This run uses the ASAP7 PDK with modified .lib files. The gates' delay, capacitance and power values were changed, so the results differ from those of the original ASAP7. The other PDK files (.lef, .gds, wire RC) are unchanged.

`config.mk`:
```
export PLATFORM = asap7
export DESIGN_NAME = branch_predictor_gshare_flat
export DESIGN_NICKNAME = d
export VERILOG_FILES = /design/src/rtl/branch_predictor_gshare_if.sv /design/src/rtl/branch_predictor_gshare.sv /design/src/flat_wrapper.sv
export SDC_FILE = /design/constraint.sdc
export NUM_CORES = 2
export LEC_CHECK = 0
export BUFFER_PORTS_ARGS = -buffer_cell BUFx4_ASAP7_75t_R
export CAP_MARGIN = 20
export CORE_MARGIN = 0.5
export CORE_UTILIZATION = 57
export CORNER = WC
export DETAILED_ROUTE_END_ITERATION = 8
export PLACE_DENSITY = 0.78
export SYNTH_ARGS = -nofsm -noshare
export SYNTH_HDL_FRONTEND = slang
export SYNTH_SLANG_ARGS = --single-unit
export WC_NLDM_LIB_FILES = /design/modified/asap7sc7p5t_AO_RVT_SS_nldm_211120.lib /design/modified/asap7sc7p5t_INVBUF_RVT_SS_nldm_220122.lib /design/modified/asap7sc7p5t_OA_RVT_SS_nldm_211120.lib /design/modified/asap7sc7p5t_SIMPLE_RVT_SS_nldm_211120.lib /design/modified/asap7sc7p5t_SEQ_RVT_SS_nldm_220123.lib
```
`constraint.sdc`:
```
# times in ps, capacitances in fF
create_clock -name clk -period 540 [get_ports clk]
set_input_delay 54 -clock clk [delete_from_list [all_inputs] [get_ports clk]]
set_output_delay 54 -clock clk [all_outputs]
set_load 10 [all_outputs]
```
`src/rtl/branch_predictor_gshare_if.sv`:
```
// Fetch-lookup / execute-resolve bundle for the gshare branch predictor.
// The pipeline side is the master; the predictor is the slave.
interface branch_predictor_gshare_if #(
  parameter int DATA_WIDTH = 32,
  parameter int GHR_BITS   = 8
);
  logic [DATA_WIDTH-1:0] PCF_i;
  logic                  PredictTakenF_o;
  logic [DATA_WIDTH-1:0] PredTargetF_o;
  logic [GHR_BITS-1:0]   GhrF_o;
  logic                  UpdateE_i;
  logic                  IsJumpE_i;
  logic [DATA_WIDTH-1:0] PCE_i;
  logic                  BranchTakenE_i;
  logic [DATA_WIDTH-1:0] PCTargetE_i;
  logic                  PredictTakenE_i;
  logic [DATA_WIDTH-1:0] PredTargetE_i;
  logic [GHR_BITS-1:0]   GhrE_i;
  logic                  MispredictE_o;
  logic [31:0]           LookupCnt_o;
  logic [31:0]           MispredCnt_o;

  modport master (
    output PCF_i, UpdateE_i, IsJumpE_i, PCE_i,
    output BranchTakenE_i, PCTargetE_i,
    output PredictTakenE_i, PredTargetE_i, GhrE_i,
    input  PredictTakenF_o, PredTargetF_o, GhrF_o,
    input  MispredictE_o, LookupCnt_o, MispredCnt_o
  );

  modport slave (
    input  PCF_i, UpdateE_i, IsJumpE_i, PCE_i,
    input  BranchTakenE_i, PCTargetE_i,
    input  PredictTakenE_i, PredTargetE_i, GhrE_i,
    output PredictTakenF_o, PredTargetF_o, GhrF_o,
    output MispredictE_o, LookupCnt_o, MispredCnt_o
  );
endinterface

```
`src/rtl/branch_predictor_gshare.sv`:
```
// Tagged BTB plus gshare/bimodal PHT direction predictor.
// Combinational fetch lookup, registered non-speculative update from E.
module branch_predictor_gshare #(
  parameter int DATA_WIDTH  = 32,
  parameter int BTB_ENTRIES = 64,
  parameter int PHT_ENTRIES = 256,
  parameter int TAG_BITS    = 8,
  parameter int CTR_BITS    = 2,
  parameter int GHR_BITS    = 8,
  parameter int GSHARE      = 1
) (
  input logic clk,
  input logic rst,
  branch_predictor_gshare_if.slave bp
);
  localparam int BI = $clog2(BTB_ENTRIES);
  localparam int PI = $clog2(PHT_ENTRIES);
  localparam int TL = BI + 2;
  localparam int TH = BI + 2 + TAG_BITS - 1;

  typedef logic [DATA_WIDTH-1:0] addr_t;
  typedef logic [CTR_BITS-1:0] ctr_t;

  localparam ctr_t CtrMax  = {CTR_BITS{1'b1}};
  localparam ctr_t CtrInit = {1'b0, {(CTR_BITS-1){1'b1}}};

  logic                btbValid  [BTB_ENTRIES];
  logic [TAG_BITS-1:0] btbTag    [BTB_ENTRIES];
  addr_t               btbTarget [BTB_ENTRIES];
  logic                btbJump   [BTB_ENTRIES];
  ctr_t                pht       [PHT_ENTRIES];
  logic [GHR_BITS-1:0] ghr;
  logic [31:0]         lookupCnt;
  logic [31:0]         mispredCnt;

  function automatic logic [PI-1:0] phtIdx(
    input addr_t pc,
    input logic [GHR_BITS-1:0] h
  );
    if (GSHARE != 0) return pc[PI+1:2] ^ PI'(h);
    else return pc[PI+1:2];
  endfunction

  logic [BI-1:0]       bidxF, bidxE;
  logic [PI-1:0]       pidxF, pidxE;
  logic [TAG_BITS-1:0] tagF, tagE;
  logic                hitF, predTakenF, mispredE;
  addr_t               pcPlus4;

  assign bidxF   = bp.PCF_i[BI+1:2];
  assign tagF    = bp.PCF_i[TH:TL];
  assign pidxF   = phtIdx(bp.PCF_i, ghr);
  assign bidxE   = bp.PCE_i[BI+1:2];
  assign tagE    = bp.PCE_i[TH:TL];
  assign pidxE   = phtIdx(bp.PCE_i, bp.GhrE_i);
  assign pcPlus4 = bp.PCF_i + DATA_WIDTH'(4);

  assign hitF = btbValid[bidxF] && (btbTag[bidxF] == tagF);
  assign predTakenF = rst && hitF &&
    (btbJump[bidxF] || pht[pidxF][CTR_BITS-1]);

  assign mispredE = rst && bp.UpdateE_i &&
    ((bp.PredictTakenE_i != bp.BranchTakenE_i) ||
     (bp.BranchTakenE_i &&
      (bp.PredTargetE_i != bp.PCTargetE_i)));

  assign bp.PredictTakenF_o = predTakenF;
  assign bp.PredTargetF_o   = predTakenF ? btbTarget[bidxF] : pcPlus4;
  assign bp.GhrF_o          = ghr;
  assign bp.MispredictE_o   = mispredE;
  assign bp.LookupCnt_o     = lookupCnt;
  assign bp.MispredCnt_o    = mispredCnt;

  // Tag/target/jump storage is only meaningful once valid is set
  always_ff @(posedge clk or negedge rst) begin
    if (!rst) begin
      for (int i = 0; i < BTB_ENTRIES; i++) btbValid[i] <= 1'b0;
      for (int i = 0; i < PHT_ENTRIES; i++) pht[i] <= CtrInit;
      ghr        <= '0;
      lookupCnt  <= '0;
      mispredCnt <= '0;
    end else if (bp.UpdateE_i) begin
      if (bp.BranchTakenE_i) begin
        btbValid[bidxE]  <= 1'b1;
        btbTag[bidxE]    <= tagE;
        btbTarget[bidxE] <= bp.PCTargetE_i;
        btbJump[bidxE]   <= bp.IsJumpE_i;
      end
      if (!bp.IsJumpE_i) begin
        if (bp.BranchTakenE_i && pht[pidxE] != CtrMax)
          pht[pidxE] <= pht[pidxE] + 1'b1;
        else if (!bp.BranchTakenE_i && pht[pidxE] != '0)
          pht[pidxE] <= pht[pidxE] - 1'b1;
        ghr <= GHR_BITS'({ghr, bp.BranchTakenE_i});
      end
      if (lookupCnt != '1)
        lookupCnt <= lookupCnt + 32'd1;
      if (mispredE && mispredCnt != '1)
        mispredCnt <= mispredCnt + 32'd1;
    end
  end
endmodule

```
`src/flat_wrapper.sv`:
```
// flat-port wrapper written by rule: the top's interface ports become plain ports
module branch_predictor_gshare_flat 
#(
  parameter int DATA_WIDTH  = 32,
  parameter int BTB_ENTRIES = 64,
  parameter int PHT_ENTRIES = 256,
  parameter int TAG_BITS    = 8,
  parameter int CTR_BITS    = 2,
  parameter int GHR_BITS    = 8,
  parameter int GSHARE      = 1
)
  (clk, rst, bp_PCF_i, bp_UpdateE_i, bp_IsJumpE_i, bp_PCE_i, bp_BranchTakenE_i, bp_PCTargetE_i, bp_PredictTakenE_i, bp_PredTargetE_i, bp_GhrE_i, bp_PredictTakenF_o, bp_PredTargetF_o, bp_GhrF_o, bp_MispredictE_o, bp_LookupCnt_o, bp_MispredCnt_o);
  branch_predictor_gshare_if #(.DATA_WIDTH(DATA_WIDTH), .GHR_BITS(GHR_BITS)) bp_i ();
  input logic clk;
  input logic rst;
  input wire logic [$bits(bp_i.PCF_i)-1:0] bp_PCF_i;
  input wire logic [$bits(bp_i.UpdateE_i)-1:0] bp_UpdateE_i;
  input wire logic [$bits(bp_i.IsJumpE_i)-1:0] bp_IsJumpE_i;
  input wire logic [$bits(bp_i.PCE_i)-1:0] bp_PCE_i;
  input wire logic [$bits(bp_i.BranchTakenE_i)-1:0] bp_BranchTakenE_i;
  input wire logic [$bits(bp_i.PCTargetE_i)-1:0] bp_PCTargetE_i;
  input wire logic [$bits(bp_i.PredictTakenE_i)-1:0] bp_PredictTakenE_i;
  input wire logic [$bits(bp_i.PredTargetE_i)-1:0] bp_PredTargetE_i;
  input wire logic [$bits(bp_i.GhrE_i)-1:0] bp_GhrE_i;
  output wire logic [$bits(bp_i.PredictTakenF_o)-1:0] bp_PredictTakenF_o;
  output wire logic [$bits(bp_i.PredTargetF_o)-1:0] bp_PredTargetF_o;
  output wire logic [$bits(bp_i.GhrF_o)-1:0] bp_GhrF_o;
  output wire logic [$bits(bp_i.MispredictE_o)-1:0] bp_MispredictE_o;
  output wire logic [$bits(bp_i.LookupCnt_o)-1:0] bp_LookupCnt_o;
  output wire logic [$bits(bp_i.MispredCnt_o)-1:0] bp_MispredCnt_o;
  assign bp_i.PCF_i = bp_PCF_i;
  assign bp_i.UpdateE_i = bp_UpdateE_i;
  assign bp_i.IsJumpE_i = bp_IsJumpE_i;
  assign bp_i.PCE_i = bp_PCE_i;
  assign bp_i.BranchTakenE_i = bp_BranchTakenE_i;
  assign bp_i.PCTargetE_i = bp_PCTargetE_i;
  assign bp_i.PredictTakenE_i = bp_PredictTakenE_i;
  assign bp_i.PredTargetE_i = bp_PredTargetE_i;
  assign bp_i.GhrE_i = bp_GhrE_i;
  assign bp_PredictTakenF_o = bp_i.PredictTakenF_o;
  assign bp_PredTargetF_o = bp_i.PredTargetF_o;
  assign bp_GhrF_o = bp_i.GhrF_o;
  assign bp_MispredictE_o = bp_i.MispredictE_o;
  assign bp_LookupCnt_o = bp_i.LookupCnt_o;
  assign bp_MispredCnt_o = bp_i.MispredCnt_o;
  branch_predictor_gshare #(.DATA_WIDTH(DATA_WIDTH), .BTB_ENTRIES(BTB_ENTRIES), .PHT_ENTRIES(PHT_ENTRIES), .TAG_BITS(TAG_BITS), .CTR_BITS(CTR_BITS), .GHR_BITS(GHR_BITS), .GSHARE(GSHARE)) u_core (.clk(clk), .rst(rst), .bp(bp_i));
endmodule
```
`asap7_excerpts/config.mk`:
```
# Some lines of asap7/config.mk
# The design's config.mk overrides what is set with ?=.
export DONT_USE_CELLS          = *x1p*_ASAP7* *xp*_ASAP7*
export DONT_USE_CELLS          += SDF* ICG*
export MIN_ROUTING_LAYER       ?= M2
export MIN_CLK_ROUTING_LAYER   ?= M4
export MAX_ROUTING_LAYER       ?= M7
```
`asap7_excerpts/tech.lef`:
```
# Some lines of asap7/lef/asap7_tech_1x_201209.lef
LAYER M1
  TYPE ROUTING ;
  DIRECTION VERTICAL ;
  PITCH 0.036 ;
  WIDTH 0.018 ;
END M1
LAYER M2
  TYPE ROUTING ;
  DIRECTION HORIZONTAL ;
  WIDTH 0.018 ;
  PITCH 0.045 0.036 ;
END M2
LAYER M3
  TYPE ROUTING ;
  DIRECTION VERTICAL ;
  PITCH 0.036 ;
  WIDTH 0.018 ;
END M3
LAYER M4
  TYPE ROUTING ;
  DIRECTION HORIZONTAL ;
  PITCH 0.048 ;
  WIDTH 0.024 ;
END M4
LAYER M5
  TYPE ROUTING ;
  DIRECTION VERTICAL ;
  PITCH 0.048 ;
  WIDTH 0.024 ;
END M5
LAYER M6
  TYPE ROUTING ;
  DIRECTION HORIZONTAL ;
  PITCH 0.064 ;
  WIDTH 0.032 ;
END M6
LAYER M7
  TYPE ROUTING ;
  DIRECTION VERTICAL ;
  PITCH 0.064 ;
  WIDTH 0.032 ;
  TYPE ROUTING ;
  DIRECTION VERTICAL ;
END M7
# Some lines of asap7/lef/asap7sc7p5t_28_R_1x_220121a.lef
SITE asap7sc7p5t
  CLASS CORE ;
  SIZE 0.054 BY 0.270 ;
END asap7sc7p5t
```
`asap7_excerpts/setRC.tcl`:
```
# Some lines of asap7/setRC.tcl
# kohm/um and fF/um, for estimates until the routed wires are extracted.
set_layer_rc -layer M2 -resistance 4.62311E-02 -capacitance 1.84542E-01
set_layer_rc -layer M3 -resistance 3.63251E-02 -capacitance 1.53955E-01
set_layer_rc -layer M4 -resistance 2.03083E-02 -capacitance 1.89434E-01
set_layer_rc -layer M5 -resistance 1.93005E-02 -capacitance 1.71593E-01
set_layer_rc -layer M6 -resistance 1.18619E-02 -capacitance 1.76146E-01
set_layer_rc -layer M7 -resistance 1.25311E-02 -capacitance 1.47030E-01
set_wire_rc -signal -resistance 3.23151E-02 -capacitance 1.73323E-01
set_wire_rc -clock -resistance 5.13971E-02 -capacitance 1.44549E-01
```
`asap7_excerpts/modified/cells.lib`:
```
/* modified .lib: these are not the original PDK's values */
/* An excerpt, not the whole library; the values are the modified ones that the flow read. Cells:
   for some kinds of gate, the type with the most total area after synthesis. It also covers part of
   the worst setup path after synthesis. Some of that path's arcs have their delay table, with only
   the index points near the path's slews and loads. Of an arc's conditions, only those that set its
   delay on the path are kept. Further tables are examples, with their first few index points only.
   Units and nominal conditions, the same in each file, are given once. Everything else is left out.
   */
/* /design/modified/asap7sc7p5t_AO_RVT_SS_nldm_211120.lib (modified) */
library (asap7sc7p5t_AO_RVT_SS_nldm_211120) {
  delay_model : table_lookup;
  capacitive_load_unit (1,ff);
  leakage_power_unit : "1pW";
  time_unit : "1ps";
  voltage_unit : "1V";
  nom_voltage : 0.63;
  lu_table_template (delay_template_7x7_x1) {
    variable_1 : input_net_transition;
    variable_2 : total_output_net_capacitance;
  }
  power_lut_template (power_template_7x7_x1) {
    variable_1 : input_transition_time;
    variable_2 : total_output_net_capacitance;
  }
  cell (AO21x1_ASAP7_75t_R) {
    area : 0.08748;
    leakage_power () {
      value : 1244.54;
    }
    pin (Y) {
      direction : output;
      function : "(A1 * A2) + (B)";
      timing () {
        related_pin : "B";
        timing_sense : positive_unate;
        timing_type : combinational;
        when : "(!A1 * A2)";
        cell_fall (delay_template_7x7_x1) {
          index_1 ("5, 10, 20, 40");
          index_2 ("0.72, 1.44, 2.88, 5.76, 11.52");
          values ( \
            "23.7834, 27.3056, 33.3353, 44.3457, 65.6804", \
            "24.7429, 28.2554, 34.285, 45.2991, 66.6365", \
            "26.5245, 30.0457, 36.0754, 47.0907, 68.4371", \
            "30.1016, 33.6246, 39.6735, 50.6997, 72.0469" \
          );
        }
      }
      internal_power () {
        related_pin : "B";
        when : "(!A1 * !A2)";
        rise_power (power_template_7x7_x1) {
          index_1 ("5, 10");
          index_2 ("0.72, 1.44");
          values ( \
            "0.0693566, 0.0716318", \
            "0.0673476, 0.0697108" \
          );
        }
      }
    }
    pin (A1) {
      direction : input;
      capacitance : 0.483636;
    }
    pin (A2) {
      direction : input;
      capacitance : 0.496557;
    }
    pin (B) {
      direction : input;
      capacitance : 0.497393;
    }
  }
}
/* /design/modified/asap7sc7p5t_INVBUF_RVT_SS_nldm_220122.lib (modified) */
library (asap7sc7p5t_INVBUF_RVT_SS_nldm_211120) {
  lu_table_template (delay_template_7x7_x1) {
    variable_1 : input_net_transition;
    variable_2 : total_output_net_capacitance;
  }
  cell (BUFx2_ASAP7_75t_R) {
    area : 0.0729;
    leakage_power () {
      value : 1961.34;
    }
    pin (Y) {
      direction : output;
      function : "A";
      timing () {
        related_pin : "A";
        timing_sense : positive_unate;
        timing_type : combinational;
        cell_fall (delay_template_7x7_x1) {
          index_1 ("20, 40, 80");
          index_2 ("2.88, 5.76");
          values ( \
            "23.6924, 28.6695", \
            "28.1267, 33.084", \
            "35.3121, 40.4602" \
          );
        }
      }
    }
    pin (A) {
      direction : input;
      capacitance : 0.56728;
    }
  }
  cell (INVx1_ASAP7_75t_R) {
    area : 0.04374;
    leakage_power () {
      value : 1067.81;
    }
    pin (Y) {
      direction : output;
      function : "!A";
      timing () {
        related_pin : "A";
        timing_sense : negative_unate;
        timing_type : combinational;
        cell_rise (delay_template_7x7_x1) {
          index_1 ("5, 10, 20");
          index_2 ("0.72, 1.44, 2.88");
          values ( \
            "4.96802, 7.31165, 11.9393", \
            "5.85275, 8.21255, 12.8455", \
            "7.605, 10.0144, 14.6578" \
          );
        }
      }
    }
    pin (A) {
      direction : input;
      capacitance : 0.752396;
    }
  }
}
/* /design/modified/asap7sc7p5t_OA_RVT_SS_nldm_211120.lib (modified) */
library (asap7sc7p5t_OA_RVT_SS_nldm_211120) {
  lu_table_template (delay_template_7x7_x1) {
    variable_1 : input_net_transition;
    variable_2 : total_output_net_capacitance;
  }
  cell (OA211x2_ASAP7_75t_R) {
    area : 0.11664;
    leakage_power () {
      value : 2514.09;
    }
    pin (Y) {
      direction : output;
      function : "(A1 * B * C) + (A2 * B * C)";
    }
    pin (A1) {
      direction : input;
      capacitance : 0.583748;
    }
    pin (A2) {
      direction : input;
      capacitance : 0.62101;
    }
    pin (B) {
      direction : input;
      capacitance : 0.470775;
    }
    pin (C) {
      direction : input;
      capacitance : 0.483951;
    }
  }
  cell (OA21x2_ASAP7_75t_R) {
    area : 0.10206;
    pin (Y) {
      direction : output;
      function : "(A1 * B) + (A2 * B)";
      timing () {
        related_pin : "A1";
        timing_sense : positive_unate;
        timing_type : combinational;
        cell_rise (delay_template_7x7_x1) {
          index_1 ("20, 40");
          index_2 ("1.44, 2.88, 5.76");
          values ( \
            "30.2554, 35.2284, 43.9471", \
            "35.881, 40.8365, 49.4885" \
          );
        }
      }
    }
    pin (A1) {
      direction : input;
      capacitance : 0.661776;
    }
    pin (A2) {
      direction : input;
      capacitance : 0.700372;
    }
    pin (B) {
      direction : input;
      capacitance : 0.685774;
    }
  }
  cell (OAI21x1_ASAP7_75t_R) {
    area : 0.11664;
    pin (Y) {
      direction : output;
      function : "(!A1 * !A2) + (!B)";
      timing () {
        related_pin : "B";
        timing_sense : negative_unate;
        timing_type : combinational;
        when : "(!A1 * A2)";
        cell_fall (delay_template_7x7_x1) {
          index_1 ("5, 10, 20, 40");
          index_2 ("0.72, 1.44, 2.88, 5.76");
          values ( \
            "9.81716, 12.6399, 18.2043, 29.0135", \
            "11.1422, 13.9873, 19.5131, 30.4199", \
            "14.0035, 16.8747, 22.3615, 33.2606", \
            "18.2667, 22.0132, 28.3095, 39.2835" \
          );
        }
      }
    }
    pin (A1) {
      direction : input;
      capacitance : 1.32643;
    }
    pin (A2) {
      direction : input;
      capacitance : 1.12793;
    }
    pin (B) {
      direction : input;
      capacitance : 1.50615;
    }
  }
}
/* /design/modified/asap7sc7p5t_SIMPLE_RVT_SS_nldm_211120.lib (modified) */
library (asap7sc7p5t_SIMPLE_RVT_SS_nldm_211120) {
  lu_table_template (delay_template_7x7_x1) {
    variable_1 : input_net_transition;
    variable_2 : total_output_net_capacitance;
  }
  power_lut_template (power_template_7x7_x1) {
    variable_1 : input_transition_time;
    variable_2 : total_output_net_capacitance;
  }
  cell (AND2x2_ASAP7_75t_R) {
    area : 0.08748;
    leakage_power () {
      value : 2122.95;
    }
    pin (Y) {
      direction : output;
      function : "(A * B)";
      timing () {
        related_pin : "A";
        timing_sense : positive_unate;
        timing_type : combinational;
        cell_rise (delay_template_7x7_x1) {
          index_1 ("5, 10, 20");
          index_2 ("1.44, 2.88, 5.76");
          values ( \
            "20.1154, 24.1488, 31.2528", \
            "21.1291, 25.1605, 32.2694", \
            "22.9913, 27.0101, 34.1168" \
          );
        }
      }
    }
    pin (A) {
      direction : input;
      capacitance : 0.469871;
    }
    pin (B) {
      direction : input;
      capacitance : 0.514907;
    }
  }
  cell (NAND2x1_ASAP7_75t_R) {
    area : 0.08748;
    leakage_power () {
      value : 979.104;
    }
    pin (Y) {
      direction : output;
      function : "(!A) + (!B)";
      timing () {
        related_pin : "A";
        timing_sense : negative_unate;
        timing_type : combinational;
        cell_rise (delay_template_7x7_x1) {
          index_1 ("5, 10");
          index_2 ("0.72, 1.44, 2.88");
          values ( \
            "9.66157, 12.7251, 18.7231", \
            "10.7228, 13.8127, 19.8356" \
          );
        }
      }
    }
    pin (A) {
      direction : input;
      capacitance : 1.02664;
    }
    pin (B) {
      direction : input;
      capacitance : 1.02613;
    }
  }
  cell (NOR2x1_ASAP7_75t_R) {
    area : 0.08748;
    leakage_power () {
      value : 1555.41;
    }
    pin (Y) {
      direction : output;
      function : "(!A * !B)";
      timing () {
        related_pin : "A";
        timing_sense : negative_unate;
        timing_type : combinational;
        cell_rise (delay_template_7x7_x1) {
          index_1 ("5, 10, 20");
          index_2 ("0.72, 1.44, 2.88");
          values ( \
            "9.90074, 13.2023, 19.7334", \
            "11.0595, 14.3856, 20.9435", \
            "13.0656, 16.4165, 23.0143" \
          );
        }
      }
      internal_power () {
        related_pin : "B";
        rise_power (power_template_7x7_x1) {
          index_1 ("5, 10");
          index_2 ("0.72, 1.44, 2.88");
          values ( \
            "0.238154, 0.24162, 0.243523", \
            "0.231768, 0.235926, 0.239404" \
          );
        }
      }
    }
    pin (A) {
      direction : input;
      capacitance : 1.13765;
    }
    pin (B) {
      direction : input;
      capacitance : 1.15634;
    }
  }
  cell (OR3x1_ASAP7_75t_R) {
    area : 0.08748;
    leakage_power () {
      value : 1538.23;
    }
    pin (Y) {
      direction : output;
      function : "(A) + (B) + (C)";
      timing () {
        related_pin : "A";
        timing_sense : positive_unate;
        timing_type : combinational;
        cell_rise (delay_template_7x7_x1) {
          index_1 ("5, 10, 20");
          index_2 ("0.72, 1.44, 2.88");
          values ( \
            "9.6254, 12.0639, 16.7365", \
            "10.498, 12.9484, 17.643", \
            "12.2382, 14.6756, 19.3169" \
          );
        }
      }
    }
    pin (A) {
      direction : input;
      capacitance : 0.494261;
    }
    pin (B) {
      direction : input;
      capacitance : 0.459813;
    }
    pin (C) {
      direction : input;
      capacitance : 0.460282;
    }
  }
  cell (TIEHIx1_ASAP7_75t_R) {
    area : 0.04374;
    leakage_power () {
      value : 1.10595;
    }
    pin (H) {
      direction : output;
      function : "1";
    }
  }
  cell (XNOR2x2_ASAP7_75t_R) {
    area : 0.16038;
    leakage_power () {
      value : 4559.14;
    }
    pin (Y) {
      direction : output;
      function : "(A * B) + (!A * !B)";
      timing () {
        related_pin : "A";
        timing_sense : positive_unate;
        timing_type : combinational;
        when : "B";
        cell_rise (delay_template_7x7_x1) {
          index_1 ("5, 10");
          index_2 ("1.44, 2.88");
          values ( \
            "19.6578, 23.2857", \
            "20.4736, 24.1027" \
          );
        }
      }
    }
    pin (A) {
      direction : input;
      capacitance : 1.0285;
    }
    pin (B) {
      direction : input;
      capacitance : 0.979022;
    }
  }
}
/* /design/modified/asap7sc7p5t_SEQ_RVT_SS_nldm_220123.lib (modified) */
library (asap7sc7p5t_SEQ_RVT_SS_nldm_220123) {
  lu_table_template (delay_template_7x7) {
    variable_1 : input_net_transition;
    variable_2 : total_output_net_capacitance;
  }
  power_lut_template (passive_power_template_7x1) {
    variable_1 : input_transition_time;
  }
  cell (DFFHQNx1_ASAP7_75t_R) {
    area : 0.2916;
    leakage_power () {
      value : 4376.05;
    }
    pin (QN) {
      direction : output;
      function : "IQN";
      timing () {
        related_pin : "CLK";
        timing_sense : non_unate;
        timing_type : rising_edge;
        cell_rise (delay_template_7x7) {
          index_1 ("5, 10");
          index_2 ("0.72, 1.44, 2.88");
          values ( \
            "44.0918, 48.9822, 56.99", \
            "45.2483, 50.1354, 58.1469" \
          );
        }
      }
    }
    pin (CLK) {
      direction : input;
      capacitance : 0.455571;
      internal_power () {
        when : "(!D * !QN)";
        fall_power (passive_power_template_7x1) {
          index_1 ("5, 10");
          values ( \
            "0.34299, 0.341391" \
          );
        }
      }
    }
    pin (D) {
      direction : input;
      capacitance : 0.535221;
    }
    ff (IQN,IQNN) {
      clocked_on : "CLK";
      next_state : "!D";
    }
  }
}
```
(results with the modified .lib)
---- Use of the excerpt's cells after synthesis ----
instances and area
  cell              count  area of all instances (um^2)
  DFFHQNx1          2624   765.158
  AO21x1            3572   312.479
  NOR2x1            2692   235.496
  BUFx2             1710   124.659
  NAND2x1           1318   115.299
  OA211x2           919    107.192
  AND2x2            993    86.868
  OAI21x1           575    67.068
  OA21x2            385    39.293
  OR3x1             431    37.704
  INVx1             717    31.362
  XNOR2x2           104    16.680
  TIEHIx1           1      0.044
  other types (36)  2233   421.289
  all cells         18274  2360.589

---- Cell delays on the worst setup path before layout ----
Ideal clock, no wire load.
launch
  kind .................................... input to output
  input arrival ........................... 54.0 ps
arc by arc
  cell     timing arc  edge in and out  slew at the input (ps)  output load (fF)  cell delay (ps)  arrival at the output (ps)
  BUFx3    A to Y      rise to rise     0.0                     6.03              19.5             73.5
  BUFx2    A to Y      rise to rise     21.8                    7.84              32.9             106.4
  BUFx2    A to Y      rise to rise     38.3                    4.85              30.3             136.6
  BUFx2    A to Y      rise to rise     25.4                    8.27              34.5             171.2
  BUFx3    A to Y      rise to rise     40.3                    10.88             35.0             206.2
  OA21x2   A1 to Y     rise to rise     36.2                    1.50              35.0             241.2
  OAI21x1  B to Y      rise to fall     17.1                    0.48              12.2             253.4
  OA211x2  C to Y      fall to fall     14.3                    0.50              46.6             300.1
  AO21x1   B to Y      fall to fall     16.9                    0.70              25.9             325.9
  OA21x2   A2 to Y     fall to fall     11.5                    1.13              31.6             357.5
  OAI21x1  A2 to Y     fall to rise     14.0                    1.50              19.3             376.8
  OAI21x1  B to Y      rise to fall     30.3                    4.15              30.3             407.1
  BUFx2    A to Y      fall to fall     41.2                    5.51              32.9             440.0
  OA211x2  C to Y      fall to fall     21.8                    0.50              48.9             488.8
  AO21x1   B to Y      fall to fall     16.9                    10.00             62.2             551.1
at the end point
  data arrival time ....................... 551.1 ps
  data required time ...................... 486.0 ps
  setup slack ............................. -65.1 ps

(results with the modified .lib)
==> qor.yml <==
run_status:
  status: "finished, violations left"
  violations: "slew limit, setup timing"
clock_tree:
  clk_pin_slew_worst_paths_ps: 15
  cts_buffers: 172
  cts_tree: "built"
  clock-sinks: 3272
  clockBufferDepth: 4
  clockRootBuffer: "BUFx16f"
  insertion_delay_ps: 115
  htree_levels: 4
worst_setup_path:
  path_class: "flip-flop to primary output"
  cp_cell_sequence: "XNOR2x2, BUFx6f, BUFx12f, BUFx6f, NAND2x1, OA211x2, OA21x2, OAI21x1, AND4x1, OA21x2, OA33x2, OAI21x1, BUFx6f, BUFx6f, BUFx12f, BUFx12f, OA211x2, AO21x2, BUFx6f"
  critPathMaxStageDelay_ps: 71
  required_ps: 486
  cp_num_buf_inv: 8
  cp_max_fo: 8
  crit_arrival_ps: 707
  worst_path_most_repeated_cell: "BUFx6f"
  crit_family: "compound AO/OA/AOI/OAI gates"
  critPathCaptureType: "primary output"
  cp_slowest_cell: "DFFASRHQNx1"
  critPathLaunchType: "flip-flop"
run:
  drv_cap: 0
synthesis:
  synth_largest_area_cell: "DFFHQNx1"
  synth_comb_area_leader: "compound AO/OA/AOI/OAI gates"
  synth-seq-cells: 3272
  yosys.area_share.simple: 0.228
  syn_area_per_cell_sq_um: 0.129
  synth_xor_area_frac: 0.00919
  async_reset_ff_frac: 0.198
  netlist_top_cells_area: "DFFHQNx1 32%, AO21x1 13%, DFFASRHQNx1 10%"
  synth-seq-area-share: 0.428
  synth_top_cells_by_count: "3572 x AO21x1, 2692 x NOR2x1, 2624 x DFFHQNx1"
  yosys.cell_count.top_type: "AO21x1"
  synth_area_sq_mm: 0.00236
  synth_compound_area_frac: 0.261
  yosys_most_used_dff: "DFFHQNx1"
  synth_top_area_frac: 0.324
  ys_types: 49
  synth_adder_area_share: 0
  postSynthCellCount: 18300
  yosys_warnings: 1
timing:
  finalCriticalPeriod_ps: 761
  max_slew_margin: -0.138
  tns_ps: -6956
  grt_setup_unrepaired: "yes"
  setup_ws_ps: -221
  fin_hold_ws_ps: 12.8
  setup_viol: 33
  finalHoldViolations: 0
  worstMarginPinSlew_ps: 364
  drv_slew: 132
  fmax_mhz: 1310
  period_share: 1.41
  clock_skew_ps: 13.6
die:
  rows: 238
  ioPinCount: 248
  fp.dieW_um: 65.4
  initial_core_util: 0.572
  die_area_sq_mm: 0.00427
  die_height_um: 65.4
  core_area_sq_mm: 0.00413
global_route:
  track_usage: 0.167
  grt_pass1_wl_um: 89000
  gr-total-overflow: 0
  grt_use_m3: 0.327
  grt_pass1_vias: 145000
  grtUsagem2: 0.412
  m4_usage: 0.0596
  grt_max_degree: 138
  gr-max-usage-layer: "M2"
final_layout:
  nets: 19100
  area_growth_pct: 7.50
  design_area_sq_mm: 0.00254
  drive_above_1_share: 0.245
  n_antenna_cell: 0
place:
  gp_congestion: 0.620
  port-buffer-count: 229
  dp_slack_ps: -143
  dp_hpwl_um: 41100
  placed_area_sq_mm: 0.00244
power:
  p_leak_nw: 35900
  ir_drop_v: 0.00421
  p_per_area_mw_per_mm2: 4970
drt:
  via_per_inst: 8.64
  drc_errors: 0
  drt_iter0_markers: 4830
  wl_per_cell_um: 3.12
  dr.pass1.iters: 6
  drt_wl_total_um: 61900
  antenna_left: 0
  dr_total_vias: 171000
min_path:
  hp-class: "input pin to async pin"
## where the power goes
| group | internal [mW] | leakage [nW] | switching (mW) |
|---|---|---|---|
| registers | 4.78 | 14800 | 0.387 |
| logic | 1.21 | 19000 | 1.37 |
| clock network | 2.77 | 2050 | 2.07 |
| total | 8.76 | 35900 | 3.83 |
## through the flow
step	power [mW]	utilization	std cells
2_1_floorplan	7.31	-	18900
3_3_place_gp	7.77	0.590	19400
3_5_place_dp	7.79	0.590	19400
4_1_cts	12.6	0.614	19800
5_1_grt	12.9	0.615	19800
6_report	12.6	0.615	19800
## cells in the final DEF, fill, tap and decap left out, types with 6 or more instances in the layout
cell / Yosys / final
AO21x1: 3572 / 3537
NOR2x1: 2692 / 2692
DFFHQNx1: 2624 / 2624
NAND2x1: 1318 / 1315
AND2x2: 993 / 992
OA211x2: 919 / 919
BUFx2: 1710 / 859
INVx1: 717 / 710
DFFASRHQNx1: 648 / 648
TIEHIx1: 1 / 648
AND3x1: 580 / 580
OAI21x1: 575 / 575
AOI21x1: 480 / 480
OR3x1: 431 / 431
OA21x2: 385 / 385
BUFx6f: 41 / 337
BUFx3: 76 / 198
BUFx4: 1 / 192
BUFx24: 0 / 180
AO33x2: 131 / 131
BUFx5: 2 / 108
XNOR2x2: 104 / 104
OR4x1: 59 / 59
AO22x1: 40 / 40
BUFx10: 1 / 37
AO21x2: 0 / 35
INVx3: 0 / 30
XOR2x2: 28 / 28
AO221x1: 26 / 26
BUFx8: 0 / 26
OR2x2: 23 / 23
INVx2: 0 / 21
AND4x1: 18 / 17
BUFx16f: 0 / 17
INVx4: 0 / 12
OR5x1: 9 / 9
BUFx12f: 8 / 9
AOI211x1: 6 / 6
## cells by family after synthesis
logic type / count (synthesis)
buffers and inverters: 2561
AO/OA/AOI/OAI: 6169
flip-flops: 3272
AND/OR/NAND/NOR: 6136
XOR/XNOR: 135
other: 1
## registers in the layout (all words and copies together), names as in the netlist
| signal | count |
|---|---|
| u_core.btbTarget | 2048 |
| u_core.btbTag | 512 |
| u_core.pht | 512 |
| u_core.btbJump | 64 |
| u_core.btbValid | 64 |
| u_core.bp.LookupCnt_o | 32 |
| u_core.bp.MispredCnt_o | 32 |
| u_core.bp.GhrF_o | 8 |
## timing repair
item,CTS,global route
gates cloned,2,0
hold buffers,66,0
setup endpoints to repair,33,33
resized for setup,71,34
hold endpoints to repair,607,0
setup buffers,5,4
pin swaps,7,18
## path summary, 6_finish.rpt
check,endpoint,slack (ps),startpoint,depth (start not counted)
worst max-delay path,bp_PredTargetF_o[23],-221,u_core.bp.GhrF_o[1]$_DFFE_PN0P_,19
worst min-delay path,u_core.pht[473]$_DFFE_PN0P_,13,rst,4
worst max register to register,u_core.pht[466]$_DFFE_PN1P_,31,u_core.pht[253]$_DFFE_PN0P_,13
worst min register to register,u_core.pht[139]$_DFFE_PN0P_,55,u_core.pht[139]$_DFFE_PN0P_,1
max in group asynchronous,u_core.pht[262]$_DFFE_PN1P_,221,rst,6
min in group clk,u_core.btbTarget[63][4]$_DFFE_PP_,21,bp_PCTargetE_i[4],4
## routing by layer
layer  share of wire  wire, um
M5             0.022      1390
M3              0.46     28800
M6           0.00069        43
M7           0.00027        17
M4              0.18     11100
M2              0.33     20600
## final cells by class
class / instances / area (sq um)
Clock inverter: 65 / 5.72
Fill cell: 20300 / 1590
Tie cell: 648 / 28.3
Multi-Input combinational cell: 12400 / 1180
Clock buffer: 242 / 84.5
Inverter: 717 / 31.6
Sequential cell: 3272 / 1010
Timing Repair Buffer: 1729 / 177
Tap cell: 716 / 20.9
## worst register-to-register path, stage delays in order (launching register included)
cell and delay, ps:
DFFASRHQNx1 67, BUFx2 26, NAND2x1 8, AO33x2 45, OR4x1 32, AO22x1 36
AO32x1 40, OR4x1 42, BUFx6f 25, OA21x2 32, AO21x2 34, BUFx24 27
AND3x1 54, AOI21x1 13
(Power assumes the default switching activity.)
